<file path="config.mk">
export PLATFORM = asap7
export DESIGN_NAME = rr_grant_arbiter
export DESIGN_NICKNAME = d
export VERILOG_FILES = /design/src/rtl/arb_pkg.sv /design/src/rtl/rr_pick.sv /design/src/rtl/rr_grant_arbiter.sv
export SDC_FILE = /design/constraint.sdc
export NUM_CORES = 1
export LEC_CHECK = 0
export ABC_AREA = 1
export BUFFER_PORTS_ARGS = -buffer_cell BUFx2_ASAP7_75t_R
export CORE_MARGIN = 1
export CORE_UTILIZATION = 59
export CORNER = TC
export CTS_CLUSTER_DIAMETER = 15
export DETAILED_ROUTE_END_ITERATION = 12
export GPL_TIMING_DRIVEN = 0
export PLACE_DENSITY = 0.91
export SYNTH_ARGS = -nofsm -noshare
export SYNTH_HDL_FRONTEND = slang
export SYNTH_HIERARCHICAL = 1
export SYNTH_MINIMUM_KEEP_SIZE = 0
export SYNTH_SLANG_ARGS = --single-unit
</file>
<file path="constraint.sdc">
# times in ps, capacitances in fF
create_clock -name clk -period 520 [get_ports clk]
set_input_delay 26 -clock clk [delete_from_list [all_inputs] [get_ports clk]]
set_output_delay 26 -clock clk [all_outputs]
set_load 0.5 [all_outputs]
</file>
<file path="src/rtl/arb_pkg.sv">
// ----------------------------------------------------------------------------
// arb_pkg
//   Shared types and helpers for the round-robin grant arbiter.
//   - arb_state_t : arbiter FSM state encoding
//   - MAX_REQ     : widest requester vector onehot2idx accepts
//   - onehot2idx  : index of the set bit in a one-hot vector (0 for all-zero)
// ----------------------------------------------------------------------------
package arb_pkg;

  localparam int unsigned MAX_REQ = 32;

  typedef enum logic [1:0] {
    IDLE    = 2'b00,
    ARB     = 2'b01,
    GRANT   = 2'b10,
    RECOVER = 2'b11
  } arb_state_t;

  // OR of the indices of all set bits. For a one-hot input this is exactly
  // the index of the set bit, and an all-zero input gives 0.
  function automatic int unsigned onehot2idx(input logic [MAX_REQ-1:0] oh);
    int unsigned idx;
    idx = 0;
    for (int unsigned i = 0; i < MAX_REQ; i++) begin
      if (oh[i]) idx = idx | i;
    end
    return idx;
  endfunction

endpackage

</file>
<file path="src/rtl/rr_pick.sv">
// ----------------------------------------------------------------------------
// rr_pick
//   Combinational round-robin pick: selects the first set bit of i_req at or
//   after the one-hot i_prio position, wrapping from N_REQ-1 to 0.
// Ports
//   i_req        in  N_REQ  request vector
//   i_prio       in  N_REQ  one-hot priority pointer
//   o_pick       out N_REQ  one-hot winner (0 when i_req == 0)
//   o_pick_valid out 1      |i_req
// ----------------------------------------------------------------------------
module rr_pick #(
  parameter int N_REQ = 4
) (
  input  logic [N_REQ-1:0] i_req,
  input  logic [N_REQ-1:0] i_prio,
  output logic [N_REQ-1:0] o_pick,
  output logic             o_pick_valid
);

  logic [N_REQ-1:0]   w_at_or_after;
  logic [2*N_REQ-1:0] w_dbl;
  logic [2*N_REQ-1:0] w_lowest;

  // Bits at or above the prio position: prio-1 sets every bit below it.
  assign w_at_or_after = ~(i_prio - N_REQ'(1));

  // Lower half: requests at/after prio. Upper half: all requests, which only
  // wins when the lower half is empty (the wrap-around case).
  assign w_dbl    = {i_req, i_req & w_at_or_after};
  assign w_lowest = w_dbl & (~w_dbl + (2*N_REQ)'(1));

  assign o_pick       = w_lowest[N_REQ-1:0] | w_lowest[2*N_REQ-1:N_REQ];
  assign o_pick_valid = |i_req;

endmodule

</file>
<file path="src/rtl/rr_grant_arbiter.sv">
// ----------------------------------------------------------------------------
// rr_grant_arbiter
//   Shares one fixed-latency resource among N_REQ requesters. A grant is a
//   window of at most HOLD_CYCLES cycles, followed by GAP_CYCLES recovery
//   cycles. Priority rotates round-robin via a one-hot pointer.
//   FSM: IDLE -> ARB -> GRANT -> RECOVER -> IDLE.
// Ports
//   clk          in  1             clock, posedge
//   reset_n      in  1             synchronous active-low reset
//   i_req        in  N_REQ         level requests
//   i_release    in  1             holder ends its window early (GRANT only)
//   o_gnt        out N_REQ         one-hot grant, 0 when no grant
//   o_gnt_valid  out 1             |o_gnt
//   o_gnt_id     out clog2(N_REQ)  holder index, 0 when no grant
//   o_idle       out 1             FSM in IDLE
// ----------------------------------------------------------------------------
module rr_grant_arbiter
  import arb_pkg::*;
#(
  parameter int N_REQ       = 4,
  parameter int HOLD_CYCLES = 3,
  parameter int GAP_CYCLES  = 1
) (
  input  logic                     clk,
  input  logic                     reset_n,
  input  logic [N_REQ-1:0]         i_req,
  input  logic                     i_release,
  output logic [N_REQ-1:0]         o_gnt,
  output logic                     o_gnt_valid,
  output logic [$clog2(N_REQ)-1:0] o_gnt_id,
  output logic                     o_idle
);

  localparam int ID_W   = $clog2(N_REQ);
  localparam int HOLD_W = $clog2(HOLD_CYCLES + 1);
  // A zero gap still needs a one-bit (unused) counter to stay legal.
  localparam int GAP_W  = (GAP_CYCLES > 0) ? $clog2(GAP_CYCLES + 1) : 1;

  arb_state_t         r_state;
  logic [N_REQ-1:0]   r_prio;
  logic [N_REQ-1:0]   r_winner;
  logic [HOLD_W-1:0]  r_hold_cnt;
  logic [GAP_W-1:0]   r_gap_cnt;

  arb_state_t         w_state_nxt;
  logic [N_REQ-1:0]   w_prio_nxt;
  logic [N_REQ-1:0]   w_winner_nxt;
  logic [HOLD_W-1:0]  w_hold_nxt;
  logic [GAP_W-1:0]   w_gap_nxt;

  logic [N_REQ-1:0]   w_pick;
  logic               w_pick_valid;

  rr_pick #(.N_REQ(N_REQ)) u_pick (
    .i_req        (i_req),
    .i_prio       (r_prio),
    .o_pick       (w_pick),
    .o_pick_valid (w_pick_valid)
  );

  always_comb begin
    // NOTE: every output of this block gets a default first so no path leaves
    // it unassigned; that is what keeps the tool from inferring latches.
    w_state_nxt  = r_state;
    w_prio_nxt   = r_prio;
    w_winner_nxt = r_winner;
    w_hold_nxt   = r_hold_cnt;
    w_gap_nxt    = r_gap_cnt;

    case (r_state)
      IDLE: begin
        if (|i_req) w_state_nxt = ARB;
      end

      ARB: begin
        if (w_pick_valid) begin
          w_state_nxt  = GRANT;
          w_winner_nxt = w_pick;
          // Next search starts just past the winner; bit N_REQ-1 wraps to 0.
          w_prio_nxt   = {w_pick[N_REQ-2:0], w_pick[N_REQ-1]};
          w_hold_nxt   = HOLD_W'(HOLD_CYCLES - 1);
        end else begin
          // Request vanished before arbitration: no grant, prio untouched.
          w_state_nxt = IDLE;
        end
      end

      GRANT: begin
        // Release and an expired window collapse into one exit.
        if (i_release || (r_hold_cnt == '0)) begin
          if (GAP_CYCLES > 0) begin
            w_state_nxt = RECOVER;
            w_gap_nxt   = GAP_W'(GAP_CYCLES - 1);
          end else begin
            w_state_nxt = IDLE;
          end
        end else begin
          w_hold_nxt = r_hold_cnt - HOLD_W'(1);
        end
      end

      RECOVER: begin
        if (r_gap_cnt == '0) w_state_nxt = IDLE;
        else                 w_gap_nxt   = r_gap_cnt - GAP_W'(1);
      end

      default: w_state_nxt = IDLE;
    endcase
  end

  // Reset is sampled on the clock edge only; an in-flight grant is dropped
  // at that same edge.
  always_ff @(posedge clk) begin
    // NOTE: registers use non-blocking assignments so every flop samples the
    // pre-edge values, independent of statement order.
    if (!reset_n) begin
      r_state    <= IDLE;
      r_prio     <= N_REQ'(1);
      r_winner   <= '0;
      r_hold_cnt <= '0;
      r_gap_cnt  <= '0;
    end else begin
      r_state    <= w_state_nxt;
      r_prio     <= w_prio_nxt;
      r_winner   <= w_winner_nxt;
      r_hold_cnt <= w_hold_nxt;
      r_gap_cnt  <= w_gap_nxt;
    end
  end

  // Outputs decode registered state only: no path from i_req/i_release.
  assign o_gnt       = (r_state == GRANT) ? r_winner : '0;
  assign o_gnt_valid = |o_gnt;
  assign o_gnt_id    = ID_W'(onehot2idx(MAX_REQ'(o_gnt)));
  assign o_idle      = (r_state == IDLE);

endmodule

</file>
After elaboration in Yosys (flattened, before gate mapping)
Index checks and enable logic that the tools add are counted.

operators by class
  multiplexer cells = 15
  reduce and logical (&&, ||, !) cells = 11
  bitwise gates (word level) = 5
  $add $sub $neg = 4
  eq/ne operators = 8

operator list
  operator             number
  $mux 2               8
  $add 8x1->8 const B  1
  $and 8x8->8          1
  $not 8->8            1
  $pmux 2 s4           1
  $reduce_or 4->1      2
  $ne 2x2->1 const B   3
  $reduce_and 3->1     2
  $and 4x4->4          1
  $eq 2x2->1 const B   2
  $logic_not 2->1      2
  $mux 4               1
  $ne 2x1->1 const B   2
  $not 4->4            1
  $or 4x4->4           1
  $pmux 2 s2           1
  $reduce_and 2->1     2
  $reduce_bool 2->1    2
  $sub 4x1->4 const B  1
  $mux 1               3
  $eq 2x1->1 const B   1
  $pmux 1 s2           1
  $sub 2x1->2 const B  1
  $logic_or 1x1->1     1
  $sub 1x1->1 const B  1

word-level totals
  bits in registers = 13

Depth between registers and ports, before layout
Gate-level depths: netlist (run 1).

  depth after elaboration = 7
  mapped depth = 8
  gate-level depth less buffers = 8

Modules after synthesis
The synthesis (run 1) kept the hierarchy.

by module, submodules not included
  module            cells an instance  area each (µm²)  instances  sequential area each (µm²)
  rr_grant_arbiter  63                 7.786            1          2.624
  rr_pick           33                 3.674            1          0.000

Least setup slack after synthesis (run 1)
Ideal clock, no wire load.

  path kind = flip-flop to flip-flop
  start = register r_prio[1]
  end = register r_prio[0]
  stages on the path, launching flop included = 9
  data required time = 513.6 ps
  setup slack = 278.7 ps
  clock period less this slack = 241.3 ps
  arrival time = 234.9 ps
  setup time = 6.4 ps
  cell sequence = DFFHQNx1 -> INVx1 -> NOR2x1 -> NAND2x2 -> NAND3x2 -> NAND2x2 -> NOR2x2 -> AND2x2 -> OR3x1

on the way
  cells in the longest elaborated chain, start to end = 7

ends and longest elaborated chain
  element                 RTL line                 RTL
  from (decl)             rr_grant_arbiter.sv:40   logic [N_REQ-1:0] r_prio;
  from (signal assigned)  rr_grant_arbiter.sv:124  r_prio <= w_prio_nxt;
  $sub 4x1->4 (*)         rr_pick.sv:25            assign w_at_or_after = ~(i_prio - N_REQ'(1));
  $not 4->4 (*)           rr_pick.sv:25
  $and 4x4->4 (*)         rr_pick.sv:29            assign w_dbl = {i_req, i_req & w_at_or_after};
  $not 8->8               rr_pick.sv:30            assign w_lowest = w_dbl & (~w_dbl + (2*N_REQ)'(1));
  $add 8x1->8             rr_pick.sv:30
  $and 8x8->8 (*)         rr_pick.sv:30
  $or 4x4->4 (*)          rr_pick.sv:32            assign o_pick = w_lowest[N_REQ-1:0] | w_lowest[2*N_REQ-1:N_REQ];
  net w_pick[3]           rr_grant_arbiter.sv:51   logic [N_REQ-1:0] w_pick;

Mark *: on every way through the listed nets, which the timed path passes. The rest lies on a longest branch.
A chain may end at the register's enable or synchronous reset.

Final worst setup path (run 1)
  start = register r_state[0]
  end = output o_gnt_valid

on the way
  cells in the longest elaborated chain, start to end = 3

ends and longest elaborated chain
  element                 RTL line                 RTL
  from (decl)             rr_grant_arbiter.sv:39   arb_state_t r_state;
  from (signal assigned)  rr_grant_arbiter.sv:123  r_state <= w_state_nxt;
  $eq 2x2->1              rr_grant_arbiter.sv:132  assign o_gnt = (r_state == GRANT) ? r_winner : '0;
  $mux 4                  rr_grant_arbiter.sv:132
  $reduce_or 4->1         rr_grant_arbiter.sv:133  assign o_gnt_valid = |o_gnt;
  to (decl)               rr_grant_arbiter.sv:29   output logic o_gnt_valid,

Every way passes these cells.

==> results of run 1 <==
## Yosys cell counts (2+ instances only)
master	number
NOR3x1	3
OR3x1	2
INVx2	2
DFFHQNx1	9
OAI21x1	12
NAND3x1	6
INVx1	16
NOR2x2	2
NAND2x1	3
AOI21x1	7
NAND2x2	3
AND3x1	3
AND2x2	4
OA21x2	3
NOR2x1	12
## power breakdown
| group | internal [mW] | switching [mW] |
|---|---|---|
| Sequential | 0.0230 | 0.00202 |
| Clock | 0.0139 | 0.00791 |
| Combinational | 0.00925 | 0.0158 |
## per-layer routing
layer | part of all wire [%] | GRT usage [%] | vias up | routed length (µm)
M5 | 3.4 | 2.41 | 0 | 6
M7 | 0 | 0 | - | 0
M6 | 0 | 0 | 0 | 0
M2 | 39 | 12.6 | 421 | 69
M3 | 52 | 12.4 | 32 | 92
M1 | - | - | 339 | -
M4 | 5.6 | 1.53 | 11 | 10
## state kept, by name, indices dropped and copies added, names as in the netlist
| signal | flops |
|---|---|
| r_state | 2 |
| r_hold_cnt | 2 |
| r_prio | 3 |
| r_winner | 2 |
## cells by family after synthesis
| family | count (synthesis) | synth area share [%] |
|---|---|---|
| AO/OA/AOI/OAI | 23 | 22.8 |
| XOR/XNOR | 2 | 2.93 |
| buffers and inverters | 21 | 9.80 |
| flip-flops | 9 | 22.9 |
| AND/OR/NAND/NOR | 41 | 41.6 |
## worst paths after layout
kind	start	end	cells past startpoint	slack [ps]
worst max-delay path	r_state[0]$_SDFFE_PN0P_	o_gnt_valid	5	264
worst min-delay path	reset_n	r_winner[3]$_SDFFE_PN0P_	2	14
worst max register to register	r_prio[1]$_SDFFE_PN0P_	r_prio[0]$_SDFFE_PN1P_	8	268
worst min register to register	r_prio[2]$_SDFFE_PN0P_	r_prio[2]$_SDFFE_PN0P_	1	59
## worst max-delay path, stage by stage (launching register included)
cell	delay, ps
DFFHQNx1	71
INVx2	17
NOR2x1	26
OA21x2	30
OR3x1	27
BUFx2	19
## area by class of cell
type,count,area share [%]
Buffer,2,1.59
Clock buffer,4,3.07
Inverter,19,6.57
Multi-Input combinational cell,66,56.0
Sequential cell,9,19.1
Tap cell,32,6.78
Timing Repair Buffer,13,6.89
## metrics by stage
step | hold slack (ps) | utilization [%] | setup slack (ps) | std cells
floorplan | 48.4 | - | 279 | 96
global placement | 58.0 | 70.6 | 271 | 141
detailed placement | 58.5 | 70.6 | 268 | 141
CTS | 14.7 | 72.8 | 265 | 145
global route | 13.8 | 72.8 | 257 | 145
finish | 13.8 | 72.8 | 264 | 145
## cells in the final DEF (no fill, tap or decap), types with 4 or more instances in the layout
master / Yosys / final
NOR2x1: 12 / 12
AOI21x1: 7 / 7
INVx1: 16 / 16
NAND3x1: 6 / 6
BUFx2: 1 / 17
AND2x2: 4 / 4
OAI21x1: 12 / 12
DFFHQNx1: 9 / 9
==> out/metrics.cfg, run 1 <==
[route]
wl_um=178
vias=803
via_per_inst=5.54
wl_per_cell_um=1.23
drt_pre_antenna_iters=2
drc=0
drtAntennaViolNets=0
first_iter_violations=6

[floorplan]
die_area_um2=41.0
initial_core_util_pct=60.6
io_pins=15
core_area_um2=18.9
die_h_um=6.41
die_w_um=6.41
num_rows=16

[synth]
synth_area_leaders=DFFHQNx1, OAI21x1, NOR2x1, NAND3x1, AOI21x1
synth_ff_type=DFFHQNx1
synth_area_um2=11.5
seq_area_frac_synth_pct=22.9
yosysWarnings=33
yosysTopAreaCellShare_pct=22.9
synth_top_cell_by_area=DFFHQNx1
syn_nets=103
avgSynthCellArea_um2=0.119
ys_types=24
synthCells=96
synthArstFlopShare_pct=0
synth_seq_cells=9

[final_layout]
fin_nets=121
drive_gt1_share_pct=31.9
multi_input_area_um2=7.71
area_growth_pct=20.1
register_area_um2=2.62
fillers=106
design_area_um2=13.8
diodes=0

[global_routing]
grt_pass1_wl_um=324
grt_max_degree=9
first_global_vias=828
grt_usage_pct=5.98
grt_overflow_total=0

[timing]
final_hold_viol_count=0
finalCritPeriodShare_pct=49.3
rsz0062_at_grt=no
worst_pin_slew_ps=54.5
slew-limit-headroom_pct=83.0
finalClockSkew_ps=4.06
fin_crit_ps=256
finalSetupTns_ps=0
timing.fmax_mhz=3900
slew_viol_final=0
setup_viol=0

[clocking]
cts_max_level=1
cts_setup_buffers=0
clockBufferDepth=2
cts_root_buf=BUFx2
cts_hold_buf=0
cts_buffers=3
cts_resized=0
clock-sinks=9
clock_latency_ps=41
cts_tree=built
path_clk_slew_ps=22

[place]
portBuffers=13
hpwlAfterDp_um=155
gp_congestion=0.499
placed_area_um2=13.3

[setup_path]
cp.arrival_ps=230
cp_max_fo=5
setup.worst_path.end_class=output pin
critPathKind=reg2out
start_kind=flop
worst_ep_required_time_ps=494

[run_status]
outcome=finished clean

[run]
drv_cap=0

[min_path]
hold_class=in2reg

[pwr]
power.total_mw=0.0719
power_per_cell_area_mw_per_mm2=5230
p_leak_nw=10.9
ir_worst_vdd_uv=1630

Power figures use the tool's default switching activity.
==> run 2: changes to the inputs <==
--- a/config.mk
+++ b/config.mk
@@ -8,12 +8,12 @@
 export ABC_AREA = 1
 export BUFFER_PORTS_ARGS = -buffer_cell BUFx2_ASAP7_75t_R
 export CORE_MARGIN = 1
-export CORE_UTILIZATION = 59
+export CORE_UTILIZATION = 55
 export CORNER = TC
 export CTS_CLUSTER_DIAMETER = 15
 export DETAILED_ROUTE_END_ITERATION = 12
 export GPL_TIMING_DRIVEN = 0
-export PLACE_DENSITY = 0.91
+export PLACE_DENSITY = 0.86
 export SYNTH_ARGS = -nofsm -noshare
 export SYNTH_HDL_FRONTEND = slang
 export SYNTH_HIERARCHICAL = 1
==> constraint.sdc (replaced) <==
# times in ps, capacitances in fF
create_clock -name clk -period 240 [get_ports clk]
set_input_delay 12 -clock clk [delete_from_list [all_inputs] [get_ports clk]]
set_output_delay 12 -clock clk [all_outputs]
set_load 0.5 [all_outputs]
==> run 2 against run 1 <==
- hold slack worse by 13 ps
- highest routed layer unchanged
- sequential power up 120%
- largest power group unchanged
- final cell count up 5.5%
- critical endpoint unchanged
- critical path depth unchanged
- power up 120%
- first-iteration DRC count up 67%
- clock power up 110%
==> out/metrics.cfg, run 2 (same netlist as run 1, synthesis figures left out) <==
[clocking]
path_clk_slew_ps=20  ; -2 ps
cts_max_level=1  ; unchanged
cts_buffers=3  ; unchanged
clockBufferDepth=2  ; unchanged
cts_root_buf=BUFx2
clock_latency_ps=39  ; -2 ps
clock-sinks=9  ; unchanged
cts_tree=built

[global_routing]
grt_max_degree=9  ; unchanged
grt_pass1_wl_um=332  ; +2.5%
first_global_vias=797  ; -3.7%
grt_usage_pct=5.95  ; -0.038 points
grt_overflow_total=0  ; unchanged

[route]
wl_m3_um=102  ; +11%
vias=843  ; +5.0%
wl_per_cell_um=1.31  ; +6.5%
wl_m2_um=78  ; +13%
wl_m4_um=15  ; +50%
drtAntennaViolNets=0  ; unchanged
drc=0  ; unchanged
wl_um=200  ; +12%
drt_pre_antenna_iters=2  ; unchanged
first_iter_violations=10  ; +4
via_per_inst=5.51  ; -0.51%

[setup_path]
cp.arrival_ps=220  ; -11 ps
start_kind=flop
critPathKind=reg2out
slowest_stage=DFFHQNx1
cp_max_fo=5  ; unchanged
setup.worst_path.end_class=output pin
crit_chain=INVx2 -> NOR2x2 -> OA21x2 -> OR3x1 -> BUFx2
cp_num_buf_inv=2  ; unchanged
max_stage_delay_ps=71  ; about the same
cp_top_family=flip-flops
worst_ep_required_time_ps=228  ; -266 ps

[timing]
final_hold_viol_count=0  ; unchanged
fin_crit_ps=232
timing.fmax_mhz=4320
hold_ws_ps=1.22  ; -12.6 ps
finalCritPeriodShare_pct=96.5
worst_pin_slew_ps=53.1  ; -1.41 ps
rsz0062_at_grt=no
finalClockSkew_ps=2.63  ; -1.44 ps
slew_viol_final=0  ; unchanged
slew-limit-headroom_pct=83.4  ; +0.44 points
setup_viol=0  ; unchanged

[final_layout]
design_area_um2=14.6  ; +5.8%
diodes=0  ; unchanged
fillers=109  ; +2.8%
drive_gt1_share_pct=39.7  ; +7.8 points
layout_commonest_cell=BUFx2
largest_reg_flops=3  ; unchanged
multi_input_area_um2=7.77  ; +0.76%
area_growth_pct=27.1
fin_nets=129  ; +6.6%
largest-register=r_prio
layout_common_cells=BUFx2, INVx1, OAI21x1
register_area_um2=2.62  ; unchanged

[run_status]
outcome=finished clean

[place]
portBuffers=13  ; unchanged
gp_congestion=0.494  ; -1.1%
placed_area_um2=13.4  ; +0.11%
hpwlAfterDp_um=168  ; +7.9%

[floorplan]
die_area_um2=43.1  ; +5.0%
core_area_um2=19.6  ; +3.7%
die_w_um=6.56  ; +2.5%
initial_core_util_pct=58.5  ; -2.2 points
io_pins=15  ; unchanged
num_rows=16  ; unchanged
die_h_um=6.56  ; +2.5%

[run]
drv_cap=0  ; unchanged

[min_path]
hold_class=in2reg

[pwr]
ir_worst_vdd_uv=3250  ; +100%
power_per_cell_area_mw_per_mm2=11100  ; +110%
p_leak_nw=12.2  ; +13%

-- run 2: final timing paths --
kind	depth (start not counted)	start	end	slack, ps
worst max register to register	8	r_prio[2]$_SDFFE_PN0P_	r_prio[0]$_SDFFE_PN1P_	10
worst max-delay path	5	r_state[0]$_SDFFE_PN0P_	o_gnt_valid	8
worst min register to register	1	r_prio[2]$_SDFFE_PN0P_	r_prio[2]$_SDFFE_PN0P_	59
worst min-delay path	3	reset_n	r_prio[2]$_SDFFE_PN0P_	1
-- run 2: worst min-delay path, stage by stage --
cell	delay, ps
BUFx2	24
OAI21x1	11
AOI21x1	8
-- run 2: metal layers --
layer / part of all wire [%] / GRT usage [%]
M7: 0 / 0
M2: 39 / 13.6
M3: 51 / 12.2
M5: 2.0 / 1.52
M6: 0 / 0
M4: 7.5 / 1.49
-- run 2: report_power, final --
part | switching (mW) | internal [mW]
Sequential | 0.00443 | 0.0498
Clock | 0.0166 | 0.0301
Combinational | 0.0362 | 0.0243
Total | 0.0573 | 0.104
-- run 2: through the flow --
| step | power, mW | setup TNS, ps | utilization (%) | worst slack, ps | instances |
|---|---|---|---|---|---|
| after global routing | 0.166 | 0 | 74.3 | 1.32 | 153 |
| after global placement | 0.110 | -2.63 | 68.2 | -2.63 | 141 |
| after detailed placement | 0.111 | -7.12 | 68.2 | -4.36 | 141 |
| final | 0.162 | 0 | 74.3 | 8.45 | 153 |
| after floorplan | 0.102 | 0 | - | 8.22 | 96 |
| after CTS | 0.158 | -0.313 | 71.7 | -0.313 | 147 |
-- run 2: repair_timing --
item	CTS	global route
pin swaps	1	1
hold buffers	0	0
setup buffers	2	6
gates resized for setup	3	0
setup endpoints to repair	3	3
cloned	0	0
-- run 2: final cells by class --
type | count | area share (%)
flip-flops and latches | 9 | 18.0
inverters | 19 | 6.51
multi-input cells | 66 | 53.4
repair buffers | 21 | 11.3
plain buffers | 2 | 1.50
well taps | 32 | 6.41
clock buffers | 4 | 2.90
==> run 3: changes to the inputs <==
--- a/config.mk
+++ b/config.mk
@@ -8,12 +8,11 @@
 export ABC_AREA = 1
 export BUFFER_PORTS_ARGS = -buffer_cell BUFx2_ASAP7_75t_R
 export CORE_MARGIN = 1
-export CORE_UTILIZATION = 55
+export CORE_UTILIZATION = 40
 export CORNER = TC
 export CTS_CLUSTER_DIAMETER = 15
 export DETAILED_ROUTE_END_ITERATION = 12
-export GPL_TIMING_DRIVEN = 0
-export PLACE_DENSITY = 0.86
+export PLACE_DENSITY = 0.69
 export SYNTH_ARGS = -nofsm -noshare
 export SYNTH_HDL_FRONTEND = slang
 export SYNTH_HIERARCHICAL = 1
==> run 3 against run 2 <==
- global-route usage is 0.79 points lower
- via count is 1.5% higher
- critical path depth is 1 lower
- combinational power is 1% higher
- critical endpoint unchanged
- sequential cell count stayed put
- clock skew is 0.54 ps lower
- core utilization is 21 points lower
==> out/metrics.cfg, run 3 (same netlist as run 1, synthesis figures left out) <==
[pwr]
ir_worst_vdd_uv=4930  ; +51%
p_sw_share_pct=38.0  ; +2.5 points
seqPwrFrac_pct=36.1  ; +2.5 points
intPower_mw=0.0912  ; -12%
combPwrFrac_pct=41.8  ; +4.3 points
switchingPower_mw=0.0559  ; -2.4%
clkPwrFrac_pct=22.2  ; -6.8 points
p_leak_nw=11.8  ; -3.5%
power_per_cell_area_mw_per_mm2=10200  ; -8.5%

[setup_path]
ff2ff_path_depth=8  ; unchanged
start_kind=flop
cp.arrival_ps=219  ; about the same
worst_ep_required_time_ps=228  ; about the same
critPathKind=reg2out
cp_max_fo=5  ; unchanged
setup.worst_path.end_class=output pin

[place]
portBuffers=14  ; +1
gp_congestion=0.464  ; -6.0%
place_worst_setup_slack_ps=0.888  ; +5.25 ps
hpwlAfterDp_um=167  ; -0.60%

[route]
vias=856  ; +1.5%
wl_um=197  ; -1.5%
first_iter_violations=15  ; +5
drtAntennaViolNets=0  ; unchanged
via_per_inst=5.38  ; -2.3%
drc=0  ; unchanged
drt_pre_antenna_iters=2  ; unchanged
wl_per_cell_um=1.24  ; -5.2%

[floorplan]
die_w_um=7.35  ; +12%
num_rows=19  ; +3
core_area_um2=27.1  ; +39%
die_area_um2=54.1  ; +25%
initial_core_util_pct=42.2  ; -16 points
die_h_um=7.35  ; +12%
io_pins=15  ; unchanged

[clocking]
cts_max_level=1  ; unchanged
cts_hold_buf=0  ; unchanged
cts_tree=built
cts_buffers=3  ; unchanged
cts_root_buf=BUFx2
path_clk_slew_ps=18  ; -2 ps
clock_latency_ps=39  ; about the same
clockBufferDepth=2  ; unchanged
clock-sinks=9  ; unchanged

[global_routing]
grt_max_degree=9  ; unchanged
grt_overflow_total=0  ; unchanged
first_global_vias=842  ; +5.6%
grt_usage_pct=5.16  ; -0.79 points
grt_pass1_wl_um=342  ; +3.0%

[timing]
finalCritPeriodShare_pct=96.2  ; -0.23 points
finalSetupTns_ps=0  ; unchanged
timing.fmax_mhz=4330  ; +0.24%
setup_viol=0  ; unchanged
final_hold_viol_count=0  ; unchanged
slew_viol_final=0  ; unchanged
rsz0062_at_grt=no
fin_crit_ps=231  ; -0.560 ps
finalClockSkew_ps=2.08  ; -0.545 ps
slew-limit-headroom_pct=74.0  ; -9.4 points
worst_pin_slew_ps=83.1  ; +30.0 ps
fin_ws_ps=9.01  ; +0.560 ps

[run_status]
outcome=finished clean

[min_path]
hold_depth=3  ; unchanged
hold_class=in2reg

[final_layout]
area_growth_pct=26.5
diodes=0  ; unchanged
layout_commonest_cell=BUFx2
largest_reg_flops=3  ; unchanged
largest-register=r_prio
fin_nets=129  ; unchanged
drive_gt1_share_pct=38.8  ; -0.83 points
layout_common_cells=BUFx2, INVx1, NOR2x1, OAI21x1

[run]
drv_cap=0  ; unchanged

[run 3: cell count changes in the layout (fill, tap and decap cells not counted)]
cell / change
NOR2x2: -1
BUFx10: -1
BUFx3: +1
BUFx6f: -1
NOR2x1: +1
BUFx2: +1
[run 3: area by class of cell]
cell class	instances	area, µm²
Tap cell	38	1.11
Sequential cell	9	2.62
Fill cell	156	12.7
Inverter	19	0.948
Timing Repair Buffer	23	1.81
Multi-Input combinational cell	66	7.71
Clock buffer	4	0.292
[run 3: power by group through the flow]
stage / Combinational (mW) / Clock (mW) / Sequential, mW
floorplan: 0.0462 / 0 / 0.0555
detailed placement: 0.0599 / 0 / 0.0544
global placement: 0.0594 / 0 / 0.0544
finish: 0.0615 / 0.0326 / 0.0531
CTS: 0.0601 / 0.0332 / 0.0528
global route: 0.0648 / 0.0350 / 0.0532
[run 3: path summary, 6_finish.rpt]
check             slack [ps]                startpoint                        to
setup / recovery           9   r_state[1]$_SDFFE_PN0P_               o_gnt_valid
hold / removal             2                   reset_n    r_prio[1]$_SDFFE_PN0P_
setup reg to reg          12    r_prio[1]$_SDFFE_PN0P_    r_prio[0]$_SDFFE_PN1P_
hold reg to reg           69  r_winner[2]$_SDFFE_PN0P_  r_winner[2]$_SDFFE_PN0P_
[run 3: through the flow]
| stage | instance area [µm²] | total power [mW] | hold slack [ps] | utilization (%) | instances |
|---|---|---|---|---|---|
| after global routing | 14.5 | 0.153 | 1.31 | 53.4 | 159 |
| after CTS | 14.2 | 0.146 | 1.26 | 52.3 | 156 |
| after global placement | 13.9 | 0.114 | 45.8 | 51.2 | 152 |
| after detailed placement | 13.9 | 0.114 | 45.9 | 51.2 | 152 |
| final | 14.5 | 0.147 | 2.04 | 53.4 | 159 |
| after floorplan | 11.5 | 0.102 | 34.4 | - | 96 |
[run 3: routing by layer]
layer  part of all wire [%]  wire (µm)  vias to the layer above  global-route usage [%]
M2                       36         71                      459                    10.2
M4                      5.1         10                       16                    2.42
M7                        0          0                        -                       0
M6                        0          0                        0                       0
M5                      5.1         10                        0                    2.22
M3                       53        104                       26                    10.3
M1                        -          -                      355                       -
[run 3: timing repair]
action                                  CTS  global route
setup buffers                             0             3
endpoints found under the setup margin    0             3
gates resized for setup                   0             2
[run 3: worst max-delay path, stage by stage, from the launching register on]
cell and delay, ps:
DFFHQNx1 67, NOR2x1 37, OA21x2 30, OR3x1 27, BUFx2 19
